**config.mk**
```make
export PLATFORM = asap7
export DESIGN_NAME = mem_copy_dma
export DESIGN_NICKNAME = d
export VERILOG_FILES = /design/src/rtl/mem_copy_pkg.sv /design/src/rtl/mem_copy_dma.sv
export SDC_FILE = /design/constraint.sdc
export NUM_CORES = 1
export LEC_CHECK = 0
export BUFFER_PORTS_ARGS = -buffer_cell BUFx2_ASAP7_75t_R
export CAP_MARGIN = 20
export CORE_AREA = 2 2 15.4 15.6
export CORNER = WC
export DETAILED_ROUTE_END_ITERATION = 12
export DIE_AREA = 0 0 17.4 17.6
export PLACE_DENSITY_LB_ADDON = 0.3
export SYNTH_ARGS = -nofsm -noshare
export SYNTH_HDL_FRONTEND = slang
export SYNTH_SLANG_ARGS = --single-unit
```
**constraint.sdc**
```tcl
# times in ps, capacitances in fF
create_clock -name clk -period 920 [get_ports clk]
set_input_delay 138 -clock clk [delete_from_list [all_inputs] [get_ports clk]]
set_output_delay 138 -clock clk [all_outputs]
set_load 2 [all_outputs]
```
**src/rtl/mem_copy_pkg.sv**
```systemverilog
// Shared definitions for the word-copy DMA: FSM state encoding and word size.
package mem_copy_pkg;

   typedef enum logic [1:0] {
      IDLE  = 2'd0,
      READ  = 2'd1,
      WRITE = 2'd2,
      DONE  = 2'd3
   } state_e;

   localparam int WORD_BYTES = 4;

endpackage

```
**src/rtl/mem_copy_dma.sv**
```systemverilog
// Word-by-word memory copy engine: alternates READ/WRITE cycles against a single-port data memory.
// Optional fill mode (constant pattern write, no reads) is enabled by defining DMA_FILL_EN.
//
// state | meaning
// IDLE  | waiting for start; outputs parked at zero
// READ  | source word on the bus, captured into buffer at the edge
// WRITE | buffer written to destination; pointers advance, remaining count drops
// DONE  | one-cycle completion pulse
module mem_copy_dma
   import mem_copy_pkg::*;
#(
   parameter int CNT_W = 10
) (
   input  logic             clk,
   input  logic             reset,
   input  logic             start,
   input  logic [31:0]      src_addr,
   input  logic [31:0]      dst_addr,
   input  logic [CNT_W-1:0] count,
`ifdef DMA_FILL_EN
   input  logic             fill_mode,
   input  logic [31:0]      fill_value,
`endif
   output logic             busy,
   output logic             done,
   output logic [31:0]      address_to_mem,
   output logic [31:0]      data_to_mem,
   output logic             write_enable,
   input  logic [31:0]      data_from_mem
);

   localparam logic [31:0] STEP = 32'(WORD_BYTES);

   state_e           state_q, state_d;
   logic [31:0]      src_q, src_d;
   logic [31:0]      dst_q, dst_d;
   logic [CNT_W-1:0] rem_q, rem_d;
   logic [31:0]      buf_q, buf_d;
   logic             fill_q;
   logic             fill_req;
   logic [31:0]      fill_word;

`ifdef DMA_FILL_EN
   logic fill_d;

   always_ff @(posedge clk or negedge reset) begin
      if (!reset) fill_q <= 1'b0;
      else        fill_q <= fill_d;
   end

   always_comb begin
      fill_d = fill_q;
      if (state_q == IDLE && start) fill_d = fill_mode;
   end

   assign fill_req  = fill_mode;
   assign fill_word = fill_value;
`else
   assign fill_q    = 1'b0;
   assign fill_req  = 1'b0;
   assign fill_word = 32'h0;
`endif

   always_ff @(posedge clk or negedge reset) begin
      if (!reset) begin
         state_q <= IDLE;
         src_q   <= '0;
         dst_q   <= '0;
         rem_q   <= '0;
         buf_q   <= '0;
      end else begin
         state_q <= state_d;
         src_q   <= src_d;
         dst_q   <= dst_d;
         rem_q   <= rem_d;
         buf_q   <= buf_d;
      end
   end

   always_comb begin
      state_d        = state_q;
      src_d          = src_q;
      dst_d          = dst_q;
      rem_d          = rem_q;
      buf_d          = buf_q;
      address_to_mem = '0;
      data_to_mem    = '0;
      write_enable   = 1'b0;
      done           = 1'b0;
      case (state_q)
         IDLE: begin
            if (start) begin
               src_d = src_addr & ~32'h3;
               dst_d = dst_addr & ~32'h3;
               rem_d = count;
               // Fill mode preloads the buffer so WRITE needs no special data path.
               if (fill_req) buf_d = fill_word;
               if (count == '0)   state_d = DONE;
               else if (fill_req) state_d = WRITE;
               else               state_d = READ;
            end
         end
         READ: begin
            address_to_mem = src_q;
            buf_d          = data_from_mem;
            state_d        = WRITE;
         end
         WRITE: begin
            address_to_mem = dst_q;
            data_to_mem    = buf_q;
            write_enable   = 1'b1;
            src_d          = src_q + STEP;
            dst_d          = dst_q + STEP;
            rem_d          = rem_q - CNT_W'(1);
            if (rem_q > CNT_W'(1)) state_d = fill_q ? WRITE : READ;
            else                   state_d = DONE;
         end
         DONE: begin
            done    = 1'b1;
            state_d = IDLE;
         end
         default: state_d = IDLE;
      endcase
   end

   assign busy = (state_q != IDLE);

endmodule

```
**asap7_excerpts/config.mk**
```make
# Some lines of asap7/config.mk
# The design's config.mk overrides what is set with ?=.
export DONT_USE_CELLS          = *x1p*_ASAP7* *xp*_ASAP7*
export DONT_USE_CELLS          += SDF* ICG*
export IO_PLACER_H             ?= M4
export IO_PLACER_V             ?= M5
export MIN_ROUTING_LAYER       ?= M2
export MIN_CLK_ROUTING_LAYER   ?= M4
export MAX_ROUTING_LAYER       ?= M7
```
**asap7_excerpts/tech.lef**
```lef
# Some lines of asap7/lef/asap7_tech_1x_201209.lef
LAYER M1
  TYPE ROUTING ;
  DIRECTION VERTICAL ;
  PITCH 0.036 ;
  WIDTH 0.018 ;
END M1
LAYER M2
  TYPE ROUTING ;
  DIRECTION HORIZONTAL ;
  WIDTH 0.018 ;
  PITCH 0.045 0.036 ;
END M2
LAYER M3
  TYPE ROUTING ;
  DIRECTION VERTICAL ;
  PITCH 0.036 ;
  WIDTH 0.018 ;
END M3
LAYER M4
  TYPE ROUTING ;
  DIRECTION HORIZONTAL ;
  PITCH 0.048 ;
  WIDTH 0.024 ;
END M4
LAYER M5
  TYPE ROUTING ;
  DIRECTION VERTICAL ;
  PITCH 0.048 ;
  WIDTH 0.024 ;
END M5
LAYER M6
  TYPE ROUTING ;
  DIRECTION HORIZONTAL ;
  PITCH 0.064 ;
  WIDTH 0.032 ;
END M6
LAYER M7
  TYPE ROUTING ;
  DIRECTION VERTICAL ;
  PITCH 0.064 ;
  WIDTH 0.032 ;
  TYPE ROUTING ;
  DIRECTION VERTICAL ;
END M7
# Some lines of asap7/lef/asap7sc7p5t_28_R_1x_220121a.lef
SITE asap7sc7p5t
  CLASS CORE ;
  SIZE 0.054 BY 0.270 ;
END asap7sc7p5t
```
**asap7_excerpts/setRC.tcl**
```tcl
# Some lines of asap7/setRC.tcl
# kohm/um and fF/um, for estimates until the routed wires are extracted.
set_layer_rc -layer M2 -resistance 4.62311E-02 -capacitance 1.84542E-01
set_layer_rc -layer M3 -resistance 3.63251E-02 -capacitance 1.53955E-01
set_layer_rc -layer M4 -resistance 2.03083E-02 -capacitance 1.89434E-01
set_layer_rc -layer M5 -resistance 1.93005E-02 -capacitance 1.71593E-01
set_layer_rc -layer M6 -resistance 1.18619E-02 -capacitance 1.76146E-01
set_layer_rc -layer M7 -resistance 1.25311E-02 -capacitance 1.47030E-01
set_wire_rc -signal -resistance 3.23151E-02 -capacitance 1.73323E-01
set_wire_rc -clock -resistance 5.13971E-02 -capacitance 1.44549E-01
```
**asap7_excerpts/cells.lib**
```liberty
/* Excerpt of the cell library that the flow read, with its values unchanged. It holds, for a
   selection of cell families, the type with the most instances after synthesis of run 1. Some cells
   of the worst setup path after layout of run 1 are included. Some of that path's arcs have their
   delay table, in full. Units and nominal conditions, the same in each file, are given once.
   Everything else is left out. */
/* asap7/lib/NLDM/asap7sc7p5t_AO_RVT_SS_nldm_211120.lib.gz */
library (asap7sc7p5t_AO_RVT_SS_nldm_211120) {
  delay_model : table_lookup;
  capacitive_load_unit (1,ff);
  leakage_power_unit : "1pW";
  time_unit : "1ps";
  voltage_unit : "1V";
  input_threshold_pct_fall : 50;
  input_threshold_pct_rise : 50;
  nom_temperature : 100;
  nom_voltage : 0.63;
  output_threshold_pct_fall : 50;
  output_threshold_pct_rise : 50;
  slew_lower_threshold_pct_fall : 10;
  slew_lower_threshold_pct_rise : 10;
  slew_upper_threshold_pct_fall : 90;
  slew_upper_threshold_pct_rise : 90;
  operating_conditions (PVT_0P63V_100C) {
    process : 1;
    temperature : 100;
    voltage : 0.63;
  }
  cell (AO21x1_ASAP7_75t_R) {
    area : 0.08748;
    leakage_power () {
      value : 1595.57;
    }
    pin (Y) {
      direction : output;
      function : "(A1 * A2) + (B)";
    }
    pin (A1) {
      direction : input;
      capacitance : 0.514506;
    }
    pin (A2) {
      direction : input;
      capacitance : 0.528252;
    }
    pin (B) {
      direction : input;
      capacitance : 0.529141;
    }
  }
}
/* asap7/lib/NLDM/asap7sc7p5t_INVBUF_RVT_SS_nldm_220122.lib.gz */
library (asap7sc7p5t_INVBUF_RVT_SS_nldm_211120) {
  lu_table_template (delay_template_7x7_x1) {
    variable_1 : input_net_transition;
    variable_2 : total_output_net_capacitance;
  }
  cell (BUFx2_ASAP7_75t_R) {
    area : 0.0729;
    leakage_power () {
      value : 1885.9;
    }
    pin (Y) {
      direction : output;
      function : "A";
    }
    pin (A) {
      direction : input;
      capacitance : 0.5065;
    }
  }
  cell (BUFx5_ASAP7_75t_R) {
    area : 0.11664;
    pin (Y) {
      direction : output;
      function : "A";
      timing () {
        related_pin : "A";
        timing_sense : positive_unate;
        timing_type : combinational;
        cell_rise (delay_template_7x7_x1) {
          index_1 ("5, 10, 20, 40, 80, 160, 320");
          index_2 ("2.88, 5.76, 11.52, 23.04, 46.08, 92.16, 184.32");
          values ( \
            "28.4303, 33.251, 41.5896, 56.9853, 86.9638, 146.512, 265.344", \
            "30.1828, 34.9991, 43.3226, 58.7271, 88.7125, 148.28, 267.096", \
            "34.0403, 38.8452, 46.9671, 62.3633, 92.3516, 151.897, 270.726", \
            "41.3653, 46.1307, 54.3729, 69.5564, 99.6593, 159.125, 277.988", \
            "53.5547, 58.4828, 66.8508, 82.1981, 112.096, 171.504, 290.348", \
            "70.3586, 75.7065, 84.4135, 99.8449, 129.812, 189.369, 308.003", \
            "92.9818, 99.1185, 108.501, 124.484, 154.519, 213.86, 332.492" \
          );
        }
      }
    }
    pin (A) {
      direction : input;
      capacitance : 0.587514;
    }
  }
  cell (INVx1_ASAP7_75t_R) {
    area : 0.04374;
    leakage_power () {
      value : 707.158;
    }
    pin (Y) {
      direction : output;
      function : "!A";
    }
    pin (A) {
      direction : input;
      capacitance : 0.578766;
    }
  }
  cell (INVx2_ASAP7_75t_R) {
    area : 0.05832;
    pin (Y) {
      direction : output;
      function : "!A";
      timing () {
        related_pin : "A";
        timing_sense : negative_unate;
        timing_type : combinational;
        cell_fall (delay_template_7x7_x1) {
          index_1 ("5, 10, 20, 40, 80, 160, 320");
          index_2 ("1.44, 2.88, 5.76, 11.52, 23.04, 46.08, 92.16");
          values ( \
            "7.64839, 11.1772, 18.1694, 32.1173, 59.9632, 115.725, 227.122", \
            "9.46342, 13.0007, 20.0403, 33.9318, 61.8148, 117.44, 228.859", \
            "12.669, 16.7959, 23.8112, 37.7325, 65.6073, 121.241, 232.515", \
            "17.0873, 22.8326, 31.5101, 45.5291, 73.4547, 129.268, 240.304", \
            "23.0666, 31.2309, 43.3065, 60.842, 88.9141, 143.928, 254.577", \
            "31.041, 42.288, 59.2652, 84.1483, 119.386, 175.811, 286.956", \
            "41.5641, 57.5085, 81.2322, 115.708, 165.692, 236.708, 349.171" \
          );
        }
      }
    }
    pin (A) {
      direction : input;
      capacitance : 1.10936;
    }
  }
}
/* asap7/lib/NLDM/asap7sc7p5t_SEQ_RVT_SS_nldm_220123.lib */
library (asap7sc7p5t_SEQ_RVT_SS_nldm_220123) {
  cell (DFFASRHQNx1_ASAP7_75t_R) {
    area : 0.37908;
    leakage_power () {
      value : 4004.39;
    }
    pin (QN) {
      direction : output;
      function : "IQN";
    }
    pin (CLK) {
      direction : input;
      capacitance : 0.433982;
    }
    pin (D) {
      direction : input;
      capacitance : 0.527811;
    }
    pin (RESETN) {
      direction : input;
      capacitance : 0.704025;
    }
    pin (SETN) {
      direction : input;
      capacitance : 1.02641;
    }
    ff (IQN,IQNN) {
      clear : "!SETN";
      clocked_on : "CLK";
      next_state : "!D";
      preset : "!RESETN";
    }
  }
}
/* asap7/lib/NLDM/asap7sc7p5t_SIMPLE_RVT_SS_nldm_211120.lib.gz */
library (asap7sc7p5t_SIMPLE_RVT_SS_nldm_211120) {
  lu_table_template (delay_template_7x7_x1) {
    variable_1 : input_net_transition;
    variable_2 : total_output_net_capacitance;
  }
  cell (NOR2x1_ASAP7_75t_R) {
    area : 0.08748;
    leakage_power () {
      value : 1352.53;
    }
    pin (Y) {
      direction : output;
      function : "(!A * !B)";
      timing () {
        related_pin : "B";
        timing_sense : negative_unate;
        timing_type : combinational;
        cell_fall (delay_template_7x7_x1) {
          index_1 ("5, 10, 20, 40, 80, 160, 320");
          index_2 ("0.72, 1.44, 2.88, 5.76, 11.52, 23.04, 46.08");
          values ( \
            "10.1934, 13.9223, 20.9734, 34.9962, 62.8774, 118.555, 229.875", \
            "11.8605, 15.5936, 22.746, 36.7519, 64.6009, 120.45, 231.687", \
            "15.4593, 19.281, 26.4083, 40.5106, 68.3756, 124.102, 235.211", \
            "20.5977, 25.8017, 33.9297, 48.0459, 75.9674, 131.651, 242.712", \
            "27.8939, 35.2207, 46.3748, 63.4005, 91.3216, 146.939, 257.706", \
            "38.4387, 48.4326, 64.1508, 87.6635, 122.453, 178.686, 287.481", \
            "53.7454, 67.3051, 89.0294, 120.683, 169.392, 239.551, 352.34" \
          );
        }
      }
    }
    pin (A) {
      direction : input;
      capacitance : 0.940205;
    }
    pin (B) {
      direction : input;
      capacitance : 0.955654;
    }
  }
}
```
# Word-level counts from Yosys, hierarchy flattened
# Cells that the tools add are included.
[totals]
reg_bits = 108
input_bits = 109
out_inout_bits = 67
word_cells = 32
[classes]
add_sub_neg = 3
n_lt_le_gt_ge = 1
n_eq_ne = 4
mux = 14
reduce_logical = 5
[ops]
columns = ["operator", "count"]
rows = [
  ["$pmux 32 s2", 3],
  ["$mux 32", 3],
  ["$add 32x3->32 const B", 2],
  ["$pmux 10 s2", 1],
  ["$gt 10x1->1 const B", 1],
  ["$logic_not 10->1", 1],
  ["$mux 10", 1],
  ["$sub 10x1->10 const B", 1],
  ["$pmux 2 s4", 1],
  ["$mux 2", 3],
  ["$eq 2x2->1 const B", 2],
  ["$reduce_bool 2->1", 2],
  ["$eq 2x1->1 const B", 1],
  ["$logic_not 2->1", 1],
  ["$mux 1", 2],
  ["$ne 2x2->1 const B", 1],
  ["$reduce_and 2->1", 1],
]

# Longest topological paths before layout
# Gate-level depths: netlist of run 1.
[logic_depth]
ltp_word = 4
mapped_depth = 8
depth_no_buf = 6

# Worst setup path before layout of run 1
# No wires, ideal clock.
[synth_path]
kind = "register to output"
start = "reg state_q[1]"
end = "out data_to_mem[0]"
arrival_ps = 442.5
required_ps = 782.0
setup_slack_ps = 339.5
path_stages_with_launch = 8
n_path_buf = 4
path_cell_list = "DFFASRHQNx1 BUFx2 INVx1 NAND2x1 BUFx2 BUFx2 BUFx2 NOR2x1"
[synth_between]
elab_chain_cells = 2
[synth_rtl]
columns = ["item", "line_no", "text"]
rows = [
  ["start, declared", "mem_copy_dma.sv:34", "state_e state_q, state_d;"],
  ["start signal, assigned", "mem_copy_dma.sv:72", "state_q <= state_d;"],
  ["$eq 2x2->1", "mem_copy_dma.sv:90", "case (state_q)"],
  ["$mux 32", "mem_copy_dma.sv:90", ""],
  ["end, declared", "mem_copy_dma.sv:27", "output logic [31:0] data_to_mem,"],
]
# No other way between the ends.

# Final worst setup path of run 1
[layout_path]
start = "reg state_q[1]"
end = "out data_to_mem[27]"
# Same word-level chain as after synthesis.

# Cells and area after synthesis of run 1, for the excerpt's cell types
[synth_cells_by_type]
columns = ["lib_cell", "count", "area_um2"]
rows = [
  ["DFFASRHQNx1", 104, 39.424],
  ["NOR2x1", 81, 7.086],
  ["AO21x1", 80, 6.998],
  ["INVx1", 71, 3.106],
  ["BUFx2", 65, 4.738],
  ["other types (27)", 319, 35.852],
  ["all cells", 720, 97.205],
]

# Slew, load and delay along the final worst setup path of run 1
# With extracted wires. A load is pins plus wire; the timer also models wire resistance, so a delay can differ from the table's value at that load.
[layout_path_start]
kind = "register to output"
launch_clock_arrival_ps = 101.6
[layout_path_arcs]
columns = ["lib_cell", "pins", "edge_in_out", "wire_delay_in_ps", "input_transition_ps", "fanout", "load_fF", "arc_delay_ps"]
rows = [
  ["DFFASRHQNx1", "CLK -> QN", "rise -> rise", 0.0, 48.8, 2, 1.07, 94.2],
  ["BUFx2", "A -> Y", "rise -> rise", 0.0, 35.0, 20, 17.36, 85.8],
  ["INVx2", "A -> Y", "rise -> fall", 2.5, 136.0, 2, 1.54, 29.3],
  ["NAND2x1", "B -> Y", "fall -> rise", 0.1, 33.9, 3, 2.34, 33.2],
  ["BUFx5", "A -> Y", "rise -> rise", 0.1, 64.7, 61, 64.72, 120.7],
  ["NOR2x1", "B -> Y", "rise -> fall", 24.0, 222.0, 1, 0.72, 44.3],
  ["BUFx2", "A -> Y", "fall -> fall", 0.1, 47.1, 1, 2.41, 45.0],
]
[layout_path_end]
arrival_ps = 581.4
required_ps = 782.0
setup_slack_ps = 200.6

==> results of run 1 <==
==> cells by family (layout without fill, tap and decap cells) <==
| kind of cell | Yosys count | count (layout) | share of synthesized area |
|---|---|---|---|
| AO/OA/AOI/OAI | 227 | 227 | 0.2640 |
| buffers and inverters | 139 | 269 | 0.08460 |
| other | 2 | 106 | 0.0009000 |
| XOR/XNOR | 2 | 2 | 0.003300 |
| AND/OR/NAND/NOR | 246 | 246 | 0.2416 |
| flip-flops | 104 | 104 | 0.4056 |
==> cell type report <==
class / instances / area (um2) / share of cell area
clock buffers: 10 / 1.094 / 0.009517
clock inverters: 6 / 0.8311 / 0.007233
inverters: 71 / 3.149 / 0.02741
multi-input cells: 475 / 49.48 / 0.4307
flip-flops and latches: 104 / 39.42 / 0.3431
well taps: 98 / 2.858 / 0.02487
tie cells: 106 / 4.636 / 0.04035
repair buffers: 182 / 13.43 / 0.1169
==> placed cells by master (no fill, tap or decap), types with 2 or more instances in the layout <==
cell         count
AND2x2          13
AND3x1          14
AND4x1          10
AND5x1           6
AO21x1          79
AO221x1         13
AO22x1          25
AO32x1          26
AOI211x1         4
AOI21x1          6
BUFx2          178
BUFx4           10
BUFx5            3
DFFASRHQNx1    104
INVx1           68
INVx2            3
INVx4            2
INVx6            2
NAND2x1         14
NAND3x1          2
NOR2x1          81
NOR3x1           8
OA211x2         16
OA21x2          15
OAI21x1         16
OAI22x1         25
OR2x2           12
OR3x1           38
OR4x1           33
OR5x1           15
TIEHIx1        104
TIELOx1          2
==> worst register-to-register path, stage delays in order (launching register included) <==
cell         delay, ps
DFFASRHQNx1        100
BUFx2               79
INVx2               30
BUFx2              119
OR2x2              150
AND2x2              66
OAI21x1             16
OA211x2             61
==> worst paths after layout <==
kind	start	end	slack, ps	depth (start not counted)
min in group clk	data_from_mem[13]	buf_q[13]	58	2
setup / recovery	state_q[1]	data_to_mem[27]	201	6
hold / removal	reset	rem_q[3]	56	1
hold reg to reg	rem_q[5]	rem_q[5]	84	1
max in group asynchronous	reset	dst_q[27]	664	2
setup reg to reg	state_q[1]	src_q[10]	301	7
==> stage by stage <==
stage,instances,setup WS [ps]
2_1_floorplan,824,339.5
3_3_place_gp,1036,310.6
3_5_place_dp,1036,311.1
4_1_cts,1052,211.6
5_1_grt,1052,169.1
6_report,1052,200.6
==> power by group through the flow <==
stage | clock [W] | sequential (W) | combinational (W)
CTS | 0.0000588 | 0.0000729 | 0.0000203
global route | 0.0000618 | 0.0000731 | 0.0000215
global placement | 0 | 0.0000752 | 0.0000201
detailed placement | 0 | 0.0000752 | 0.0000202
floorplan | 0 | 0.0000751 | 0.00000925
finish | 0.0000586 | 0.0000729 | 0.0000203
==> routing by layer <==
| layer | up-vias | global-route usage | wire length, um |
|---|---|---|---|
| M6 | 0 | 0 | 0 |
| M5 | 2 | 0.03334 | 132 |
| M4 | 112 | 0.03853 | 370 |
| M1 | 2961 | - | - |
| M7 | - | 0 | 0 |
| M3 | 676 | 0.1920 | 1214 |
| M2 | 4441 | 0.2233 | 860 |
==> sequential cells by signal (all words and copies together) (netlist names) <==
name and flops:
src_q 30, state_q 2, rem_q 10, dst_q 30, buf_q 32
==> metrics.txt, run 1 <==
status=finished clean; part of the Yosys area used for sequential elements=0.4056; H-tree depth=3; Vias/cell=7.787; Total Routed Length=2577 um; internal power=0.0001004 W; Slowest Stage Delay on Critical Path=121 ps; critical setup path kind=reg2out; Max Root-Sink Buffers=2; slowest stage cell, crit path=BUFx5; Die W=17.40 um; critical-path cell list=BUFx2 -> INVx2 -> NAND2x1 -> BUFx5 -> NOR2x1 -> BUFx2; Sum Neg Setup Slack=0 ps; Remaining DRCs=0; vias in the first global route=7064; critical path data required time=782 ps; count leader, synth=DFFASRHQNx1; Post-CTS Hold Buffers=0; DR WL/cell=2.450 um; syn avg cell area=0.1350 um2; Power Dens Cells=1322 mW/mm2; area leader, netlist=DFFASRHQNx1; post-route ant nets=0; total number of vias=8192; # diodes=0; Seq pwr share=0.480; CP Launch Type=flop; final non-filler cell area=114.9 um2; Nets=1058; Slew Limit Fails=0; Power, Total=0.0001519 W; Max Freq=1390 MHz; Max-cap violations=0; Root Buffer=BUFx4; Yosys Warn Count=1; maximum vdd drop=0.6342 mV; CP delay by family, top=buffers and inverters; Setup-failing EPs final=0; number of fill cells=1004; hold_ws=56.17 ps; PortBufs=169; Final Hold Fails=0; Core ar.=176.5 um2; first-pass GRT wire length=3905 um; Clk network pwr share=0.386; Net Sw Frac=0.3305; FP Rows=49; TritonCTS clock tree=built; register bit total from synthesis=104; Post-synth ARST share=1.000; Post-Place Cell Area=113.0 um2; clock latency on the worst-skew pair=102 ps; synthesized area=97.21 um2; DR pass1 iterations=4; CP most frequent cell=BUFx2; Iter 0 DRT Violations=299; Cell variety after synth=32; CP Max Fanout=61; initial core utilization=0.5509; RePlAce Congestion=0.5816; largest net degree at the start of global routing=65; Layout area overhead=18.21%; Tmin final=719.4 ps; Hold Path Class=in2async; setup bufs post-CTS=0; Comb power frac=0.134; Leak=1244 nW; Slew HR=0.3061; Die ar.=306.2 um2; TritonCTS buffer count=9; fin util=0.6512; Clock Skew=8.359 ps; clock sink total=104; NetSw=0.00005019 W; GRT Overall Usage=0.09939; Reg clk slew, reported paths=49 ps; CP arrival=581 ps; synth top area cells=DFFASRHQNx1 (41%), NOR2x1 (7.3%), AO21x1 (7.2%), BUFx2 (4.9%), OAI22x1 (3.7%); Mapped Cells=720; Resized cells post-CTS=0; CP bufs+invs=4; I/O pins=176; hpwl dp=1910 um; final period utilization=0.7819; CP endpoint kind=primary output; Synth Flop Type=DFFASRHQNx1; area share of the largest cell type after synthesis=0.4056; share of post-route cells with drive strength above 1=0.2725; worst slew pin tran=222.1 ps; RSZ-0062 raised after global routing=no; synth cell count leaders=DFFASRHQNx1 (104), NOR2x1 (81), AO21x1 (80), INVx1 (71), BUFx2 (65); Die Ht=17.60 um; GRT Residual Overflow=0
No activity file was read; power rests on OpenSTA's default activity.
==> run 2: changes to the inputs <==
--- a/config.mk
+++ b/config.mk
@@ -7,10 +7,10 @@
 export LEC_CHECK = 0
 export BUFFER_PORTS_ARGS = -buffer_cell BUFx2_ASAP7_75t_R
 export CAP_MARGIN = 20
-export CORE_AREA = 2 2 15.4 15.6
+export CORE_AREA = 2 2 16.1 16.3
 export CORNER = WC
 export DETAILED_ROUTE_END_ITERATION = 12
-export DIE_AREA = 0 0 17.4 17.6
+export DIE_AREA = 0 0 18.1 18.3
 export PLACE_DENSITY_LB_ADDON = 0.3
 export SYNTH_ARGS = -nofsm -noshare
 export SYNTH_HDL_FRONTEND = slang
==> constraint.sdc (replaced) <==
# times in ps, capacitances in fF
create_clock -name clk -period 605 [get_ports clk]
set_input_delay 90.75 -clock clk [delete_from_list [all_inputs] [get_ports clk]]
set_output_delay 90.75 -clock clk [all_outputs]
set_load 2 [all_outputs]
==> run 2 against run 1 <==
Net effect:
- final area is 0.83% higher
- worst setup slack lost 160 ps
- clock power increased by 55%
- global-route usage fell by 0.76 points
- register-to-register slack got worse by 240 ps
- sequential power rose by 52%
- first-iteration DRC count down 9.4%
- clock skew fell by 0.69 ps
- largest power group unchanged
==> metrics.txt, run 2 (synthesized netlist as in run 1, its figures left out) <==
status=finished clean; maximum vdd drop=1.138 mV (+79%); Remaining DRCs=0 (unchanged); RSZ-0062 raised after global routing=no; Reg clk slew, reported paths=47 ps (about the same); Max Root-Sink Buffers=2 (unchanged); Leak=1267 nW (+1.8%); GRT Overall Usage=0.09182 (-0.007566); worst slew pin tran=234.1 ps (+12.01 ps); TritonCTS buffer count=9 (unchanged); slowest stage cell, crit path=DFFASRHQNx1; Setup-failing EPs final=0 (unchanged); Die Ht=18.30 um (+4.0%); GRT Residual Overflow=0 (unchanged); internal power=0.0001569 W (+56%); Slowest Stage Delay on Critical Path=107 ps (-14 ps); Die ar.=331.2 um2 (+8.2%); Clock Skew=7.672 ps (-0.6869 ps); Power Dens Cells=2008 mW/mm2 (+52%); TritonCTS clock tree=built; critical path data required time=514 ps (-268 ps); Post-Layout Cell Count=1068 (+1.5%); Die W=18.10 um (+4.0%); DR pass1 iterations=4 (unchanged); Max-cap violations=0 (unchanged); critical setup path kind=reg2out; first-pass GRT wire length=3960 um (+1.4%); Worst Reg-to-Reg Cells=5 (-2); CP Launch Type=flop; RePlAce Congestion=0.5684 (-2.3%); total number of vias=8157 (-0.43%); Slew HR=0.2685 (-0.03752); Vias/cell=7.638 (-1.9%); Total Routed Length=2591 um (+0.54%); NetSw=0.00007452 W (+48%); Largest register FFs=32 (unchanged); initial core utilization=0.4931 (-0.05773); Core ar.=197.1 um2 (+12%); H-tree depth=3 (unchanged); clock latency on the worst-skew pair=101 ps (about the same); Post-CTS Hold Buffers=0 (unchanged); critical path depth=5 (-1); clock sink total=104 (unchanged); Final Hold Fails=0 (unchanged); most frequent cells in the layout=BUFx2 (184), DFFASRHQNx1 (104), TIEHIx1 (104); Clk network pwr share=0.391 (+0.005); Cells after DPL=1052 (+1.5%); Net Sw Frac=0.3203 (-0.01021); setup bufs post-CTS=0 (unchanged); # diodes=0 (unchanged); I/O pins=176 (unchanged); hpwl dp=1904 um (-0.30%); CP arrival=478 ps (-104 ps); PortBufs=169 (unchanged); Power, Total=0.0002327 W (+53%); biggest regs=buf_q x32, dst_q x30, src_q x30; Iter 0 DRT Violations=271 (-9.4%); vias in the first global route=7283 (+3.1%); Max Freq=1759 MHz; CP delay by family, top=buffers and inverters; largest net degree at the start of global routing=65 (unchanged); FP Rows=52 (+6.1%); Slew Limit Fails=0 (unchanged); CP bufs+invs=3 (-1); Hold Path Class=in2reg; commonest non-fill, non-tap cell in the layout=BUFx2; WHS Path Cells=2; most flop-heavy register=buf_q; hold_ws=12.24 ps (-43.93 ps); final period utilization=0.9395; Root Buffer=BUFx4; Sum Neg Setup Slack=0 ps (unchanged); Tmin final=568.4 ps; critical-path cell list=BUFx5 -> NAND2x2 -> BUFx4f -> OAI22x1 -> BUFx2; Comb power frac=0.132 (-0.002); fin util=0.5877 (-0.06344); share of post-route cells with drive strength above 1=0.2811 (+0.008584); CP Max Fanout=36 (-41%); post-route ant nets=0 (unchanged); Nets=1068 (+0.95%); DR WL/cell=2.426 um (-0.96%); Seq pwr share=0.476 (-0.004); CP endpoint kind=primary output; Layout area overhead=19.18%
run 2: repair_timing:
| action | in CTS | in global routing |
|---|---|---|
| resized for setup | 0 | 3 |
| endpoints found under the setup margin | 0 | 31 |
| endpoints found under the hold margin | 0 | 0 |
run 2: final cells by class:
| cell class | instances | area (um2) |
|---|---|---|
| fillers | 1179 | 81.27 |
| clock buffers | 11 | 1.298 |
| flip-flops and latches | 104 | 39.42 |
| multi-input cells | 475 | 49.54 |
| well taps | 104 | 3.033 |
| tie cells | 106 | 4.636 |
| inverters | 71 | 3.149 |
| clock inverters | 5 | 0.4666 |
| repair buffers | 192 | 14.30 |
run 2: power groups by stage:
stage	registers (W)	clock network, W	logic, W
5_1_grt	0.000111	0.0000966	0.0000327
3_3_place_gp	0.000114	0	0.0000307
3_5_place_dp	0.000114	0	0.0000308
2_1_floorplan	0.000114	0	0.0000136
6_report	0.000111	0.0000911	0.0000308
4_1_cts	0.000111	0.0000917	0.0000309
run 2: per-stage QoR:
stage	worst slack (ps)	cell area, um2
after floorplan	71.73	101.8
after global placement	70.82	114.0
after detailed placement	66.26	114.0
after CTS	11.54	115.7
after global routing	17.01	115.9
final	36.62	115.9
run 2: worst reg2reg max path: cells and delay by family (launching register included):
kind            cells  stage delay, ps
simple gates        4             363
compound gates      1              37
flops               1             122
run 2: routing by layer:
metal | routed length [um] | GRT usage | up-vias
M2 | 905 | 0.2141 | 4409
M4 | 377 | 0.04128 | 99
M6 | 0 | 0 | 0
M3 | 1192 | 0.1695 | 668
M7 | 0 | 0 | -
M5 | 116 | 0.02776 | 0
M1 | - | - | 2981
run 2: worst paths after layout:
kind | startpoint | end | slack, ps
worst max-delay path | state_q[1] | address_to_mem[11] | 37
worst min-delay path | data_from_mem[17] | buf_q[17] | 12
worst max register to register | dst_q[5] | dst_q[29] | 56
worst min register to register | rem_q[5] | rem_q[5] | 84
max in group asynchronous | reset | src_q[28] | 414
min in group asynchronous | reset | buf_q[28] | 29
==> run 3: changes to the inputs <==
--- a/config.mk
+++ b/config.mk
@@ -6,11 +6,11 @@
 export NUM_CORES = 1
 export LEC_CHECK = 0
 export BUFFER_PORTS_ARGS = -buffer_cell BUFx2_ASAP7_75t_R
-export CAP_MARGIN = 20
-export CORE_AREA = 2 2 16.1 16.3
+export CAP_MARGIN = 30
+export CORE_AREA = 2 2 15.4 15.6
 export CORNER = WC
 export DETAILED_ROUTE_END_ITERATION = 12
-export DIE_AREA = 0 0 18.1 18.3
+export DIE_AREA = 0 0 17.4 17.6
 export PLACE_DENSITY_LB_ADDON = 0.3
 export SYNTH_ARGS = -nofsm -noshare
 export SYNTH_HDL_FRONTEND = slang
==> constraint.sdc (replaced) <==
# times in ps, capacitances in fF
create_clock -name clk -period 620 [get_ports clk]
set_input_delay 93 -clock clk [delete_from_list [all_inputs] [get_ports clk]]
set_output_delay 93 -clock clk [all_outputs]
set_load 2 [all_outputs]
==> run 3 against run 2 <==
Net effect:
- combinational power is 3% lower
- critical path depth did not move
- clock-buffer cell count stayed put
- sequential share of layout area grew 0.060 points
- first-iteration DRC count is 24% lower
- critical path type unchanged
- core utilization up 6.8 points
- via count is 1.9% higher
- non-clock buffer count unchanged
- largest power group unchanged
- global-route usage up 0.73 points
- highest routed layer unchanged
- largest cell class unchanged
- power down 3.6%
==> metrics.txt, run 3 (synthesized netlist as in run 1, its figures left out) <==
Max Freq=1686 MHz; status=finished clean; most flop-heavy register=buf_q; clock sink total=104 (unchanged); Root Buffer=BUFx4; DR pass1 iterations=6 (+2); vias in the first global route=7245 (-0.52%); Reg clk slew, reported paths=47 ps (about the same); CP arrival=500 ps (+23 ps); CP bufs+invs=3 (unchanged); Final Hold Fails=0 (unchanged); critical setup path kind=reg2out; first-pass GRT wire length=3892 um (-1.7%); GRT Overall Usage=0.09913 (+0.007311); TritonCTS clock tree=built; total number of vias=8310 (+1.9%); final period utilization=0.9569; share of post-route cells with drive strength above 1=0.2801 (-0.001037); hold_ws=15.85 ps (+3.602 ps); maximum vdd drop=1.204 mV (+5.9%); Hold Path Class=in2reg; WL M2=838 um (-7.4%); critical path data required time=527 ps (+13 ps); Max Root-Sink Buffers=2 (unchanged); initial core utilization=0.5509 (+0.05773); Clock Skew=7.268 ps (-0.4038 ps); Slowest Stage Delay on Critical Path=109 ps (+2 ps); Largest register FFs=32 (unchanged); Nets=1068 (unchanged); CP Launch Type=flop; CP most frequent cell=BUFx2; CP delay by family, top=buffers and inverters; Power Dens Cells=1939 mW/mm2 (-3.5%); Remaining DRCs=0 (unchanged); commonest non-fill, non-tap cell in the layout=BUFx2; largest net degree at the start of global routing=65 (unchanged); PortBufs=169 (unchanged); Max-cap violations=0 (unchanged); TritonCTS buffer count=9 (unchanged); critical-path cell list=BUFx3 -> NAND2x1 -> BUFx2 -> OAI22x1 -> BUFx2; post-route ant nets=0 (unchanged); biggest regs=buf_q x32, dst_q x30, src_q x30; Core ar.=176.5 um2 (-10%); setup bufs post-CTS=0 (unchanged); FP Rows=49 (-5.8%); DR WL/cell=2.437 um (+0.45%); Die Ht=17.60 um (-3.8%); Sum Neg Setup Slack=0 ps (unchanged); Die ar.=306.2 um2 (-7.5%); Die W=17.40 um (-3.9%); RSZ-0062 raised after global routing=no; hpwl dp=1906 um (about the same); CP endpoint kind=primary output; M3 wire len=1225 um (+2.8%); RePlAce Congestion=0.5848 (+2.9%); I/O pins=176 (unchanged); H-tree depth=3 (unchanged); clock latency on the worst-skew pair=100 ps (about the same); Worst Reg-to-Reg Cells=6 (+1); Total Routed Length=2588 um (-0.12%); worst slew pin tran=227.1 ps (-6.987 ps); Layout area overhead=18.97%; slowest stage cell, crit path=DFFASRHQNx1; Vias/cell=7.825 (+2.5%); Iter 0 DRT Violations=206 (-24%); GRT Residual Overflow=0 (unchanged); Resized cells post-CTS=0 (unchanged); Slew HR=0.2904 (+0.02183); Leak=1262 nW (-0.39%); Setup-failing EPs final=0 (unchanged); # diodes=0 (unchanged); CP Max Fanout=36 (unchanged); wire length on M4=389 um (+3.2%); Post-CTS Hold Buffers=0 (unchanged); critical path depth=5 (unchanged); Tmin final=593.3 ps; Slew Limit Fails=0 (unchanged); WHS Path Cells=2 (unchanged); most frequent cells in the layout=BUFx2 (184), DFFASRHQNx1 (104), TIEHIx1 (104)
-- run 3: metrics by stage --
step           utilization  setup WS (ps)  area (um2)  cells  power [W]
2_1_floorplan            -          84.48       101.8    824  0.0001246
3_3_place_gp        0.6448          97.98       113.8   1046  0.0001411
3_5_place_dp        0.6448          91.60       113.8   1046  0.0001414
4_1_cts             0.6554          26.79       115.6   1062  0.0002245
5_1_grt             0.6554          9.186       115.6   1062  0.0002303
6_report            0.6554          26.74       115.6   1062  0.0002242
-- run 3: worst paths after layout --
check	slack, ps	start	endpoint
setup / recovery	27	state_q[1]	address_to_mem[12]
hold / removal	16	src_addr[3]	src_q[3]
setup reg to reg	91	state_q[1]	src_q[10]
hold reg to reg	84	rem_q[5]	rem_q[5]
max in group asynchronous	430	reset	dst_q[7]
min in group asynchronous	18	reset	rem_q[7]
-- run 3: where the power goes --
part,internal [W],total [W],switching [W]
combinational,0.0000136,0.0000299,0.0000154
clock,0.0000309,0.0000862,0.0000553
sequential,0.000106,0.000108,0.00000235
total,0.000150,0.000224,0.0000730
-- run 3: area by class of cell --
| cell class | count | area (um2) |
|---|---|---|
| well taps | 98 | 2.858 |
| tie cells | 106 | 4.636 |
| inverters | 71 | 3.149 |
| clock buffers | 11 | 1.196 |
| flip-flops and latches | 104 | 39.42 |
| multi-input cells | 475 | 49.48 |
| clock inverters | 5 | 0.6707 |
| fillers | 989 | 60.81 |
| repair buffers | 192 | 14.23 |
-- run 3: per-layer routing --
metal / global-route usage / vias up / part of all wire
M1: - / 2981 / -
M2: 0.2232 / 4468 / 0.32
M3: 0.1923 / 749 / 0.47
M4: 0.03649 / 112 / 0.15
M5: 0.03334 / 0 / 0.052
M6: 0 / 0 / 0
M7: 0 / - / 0
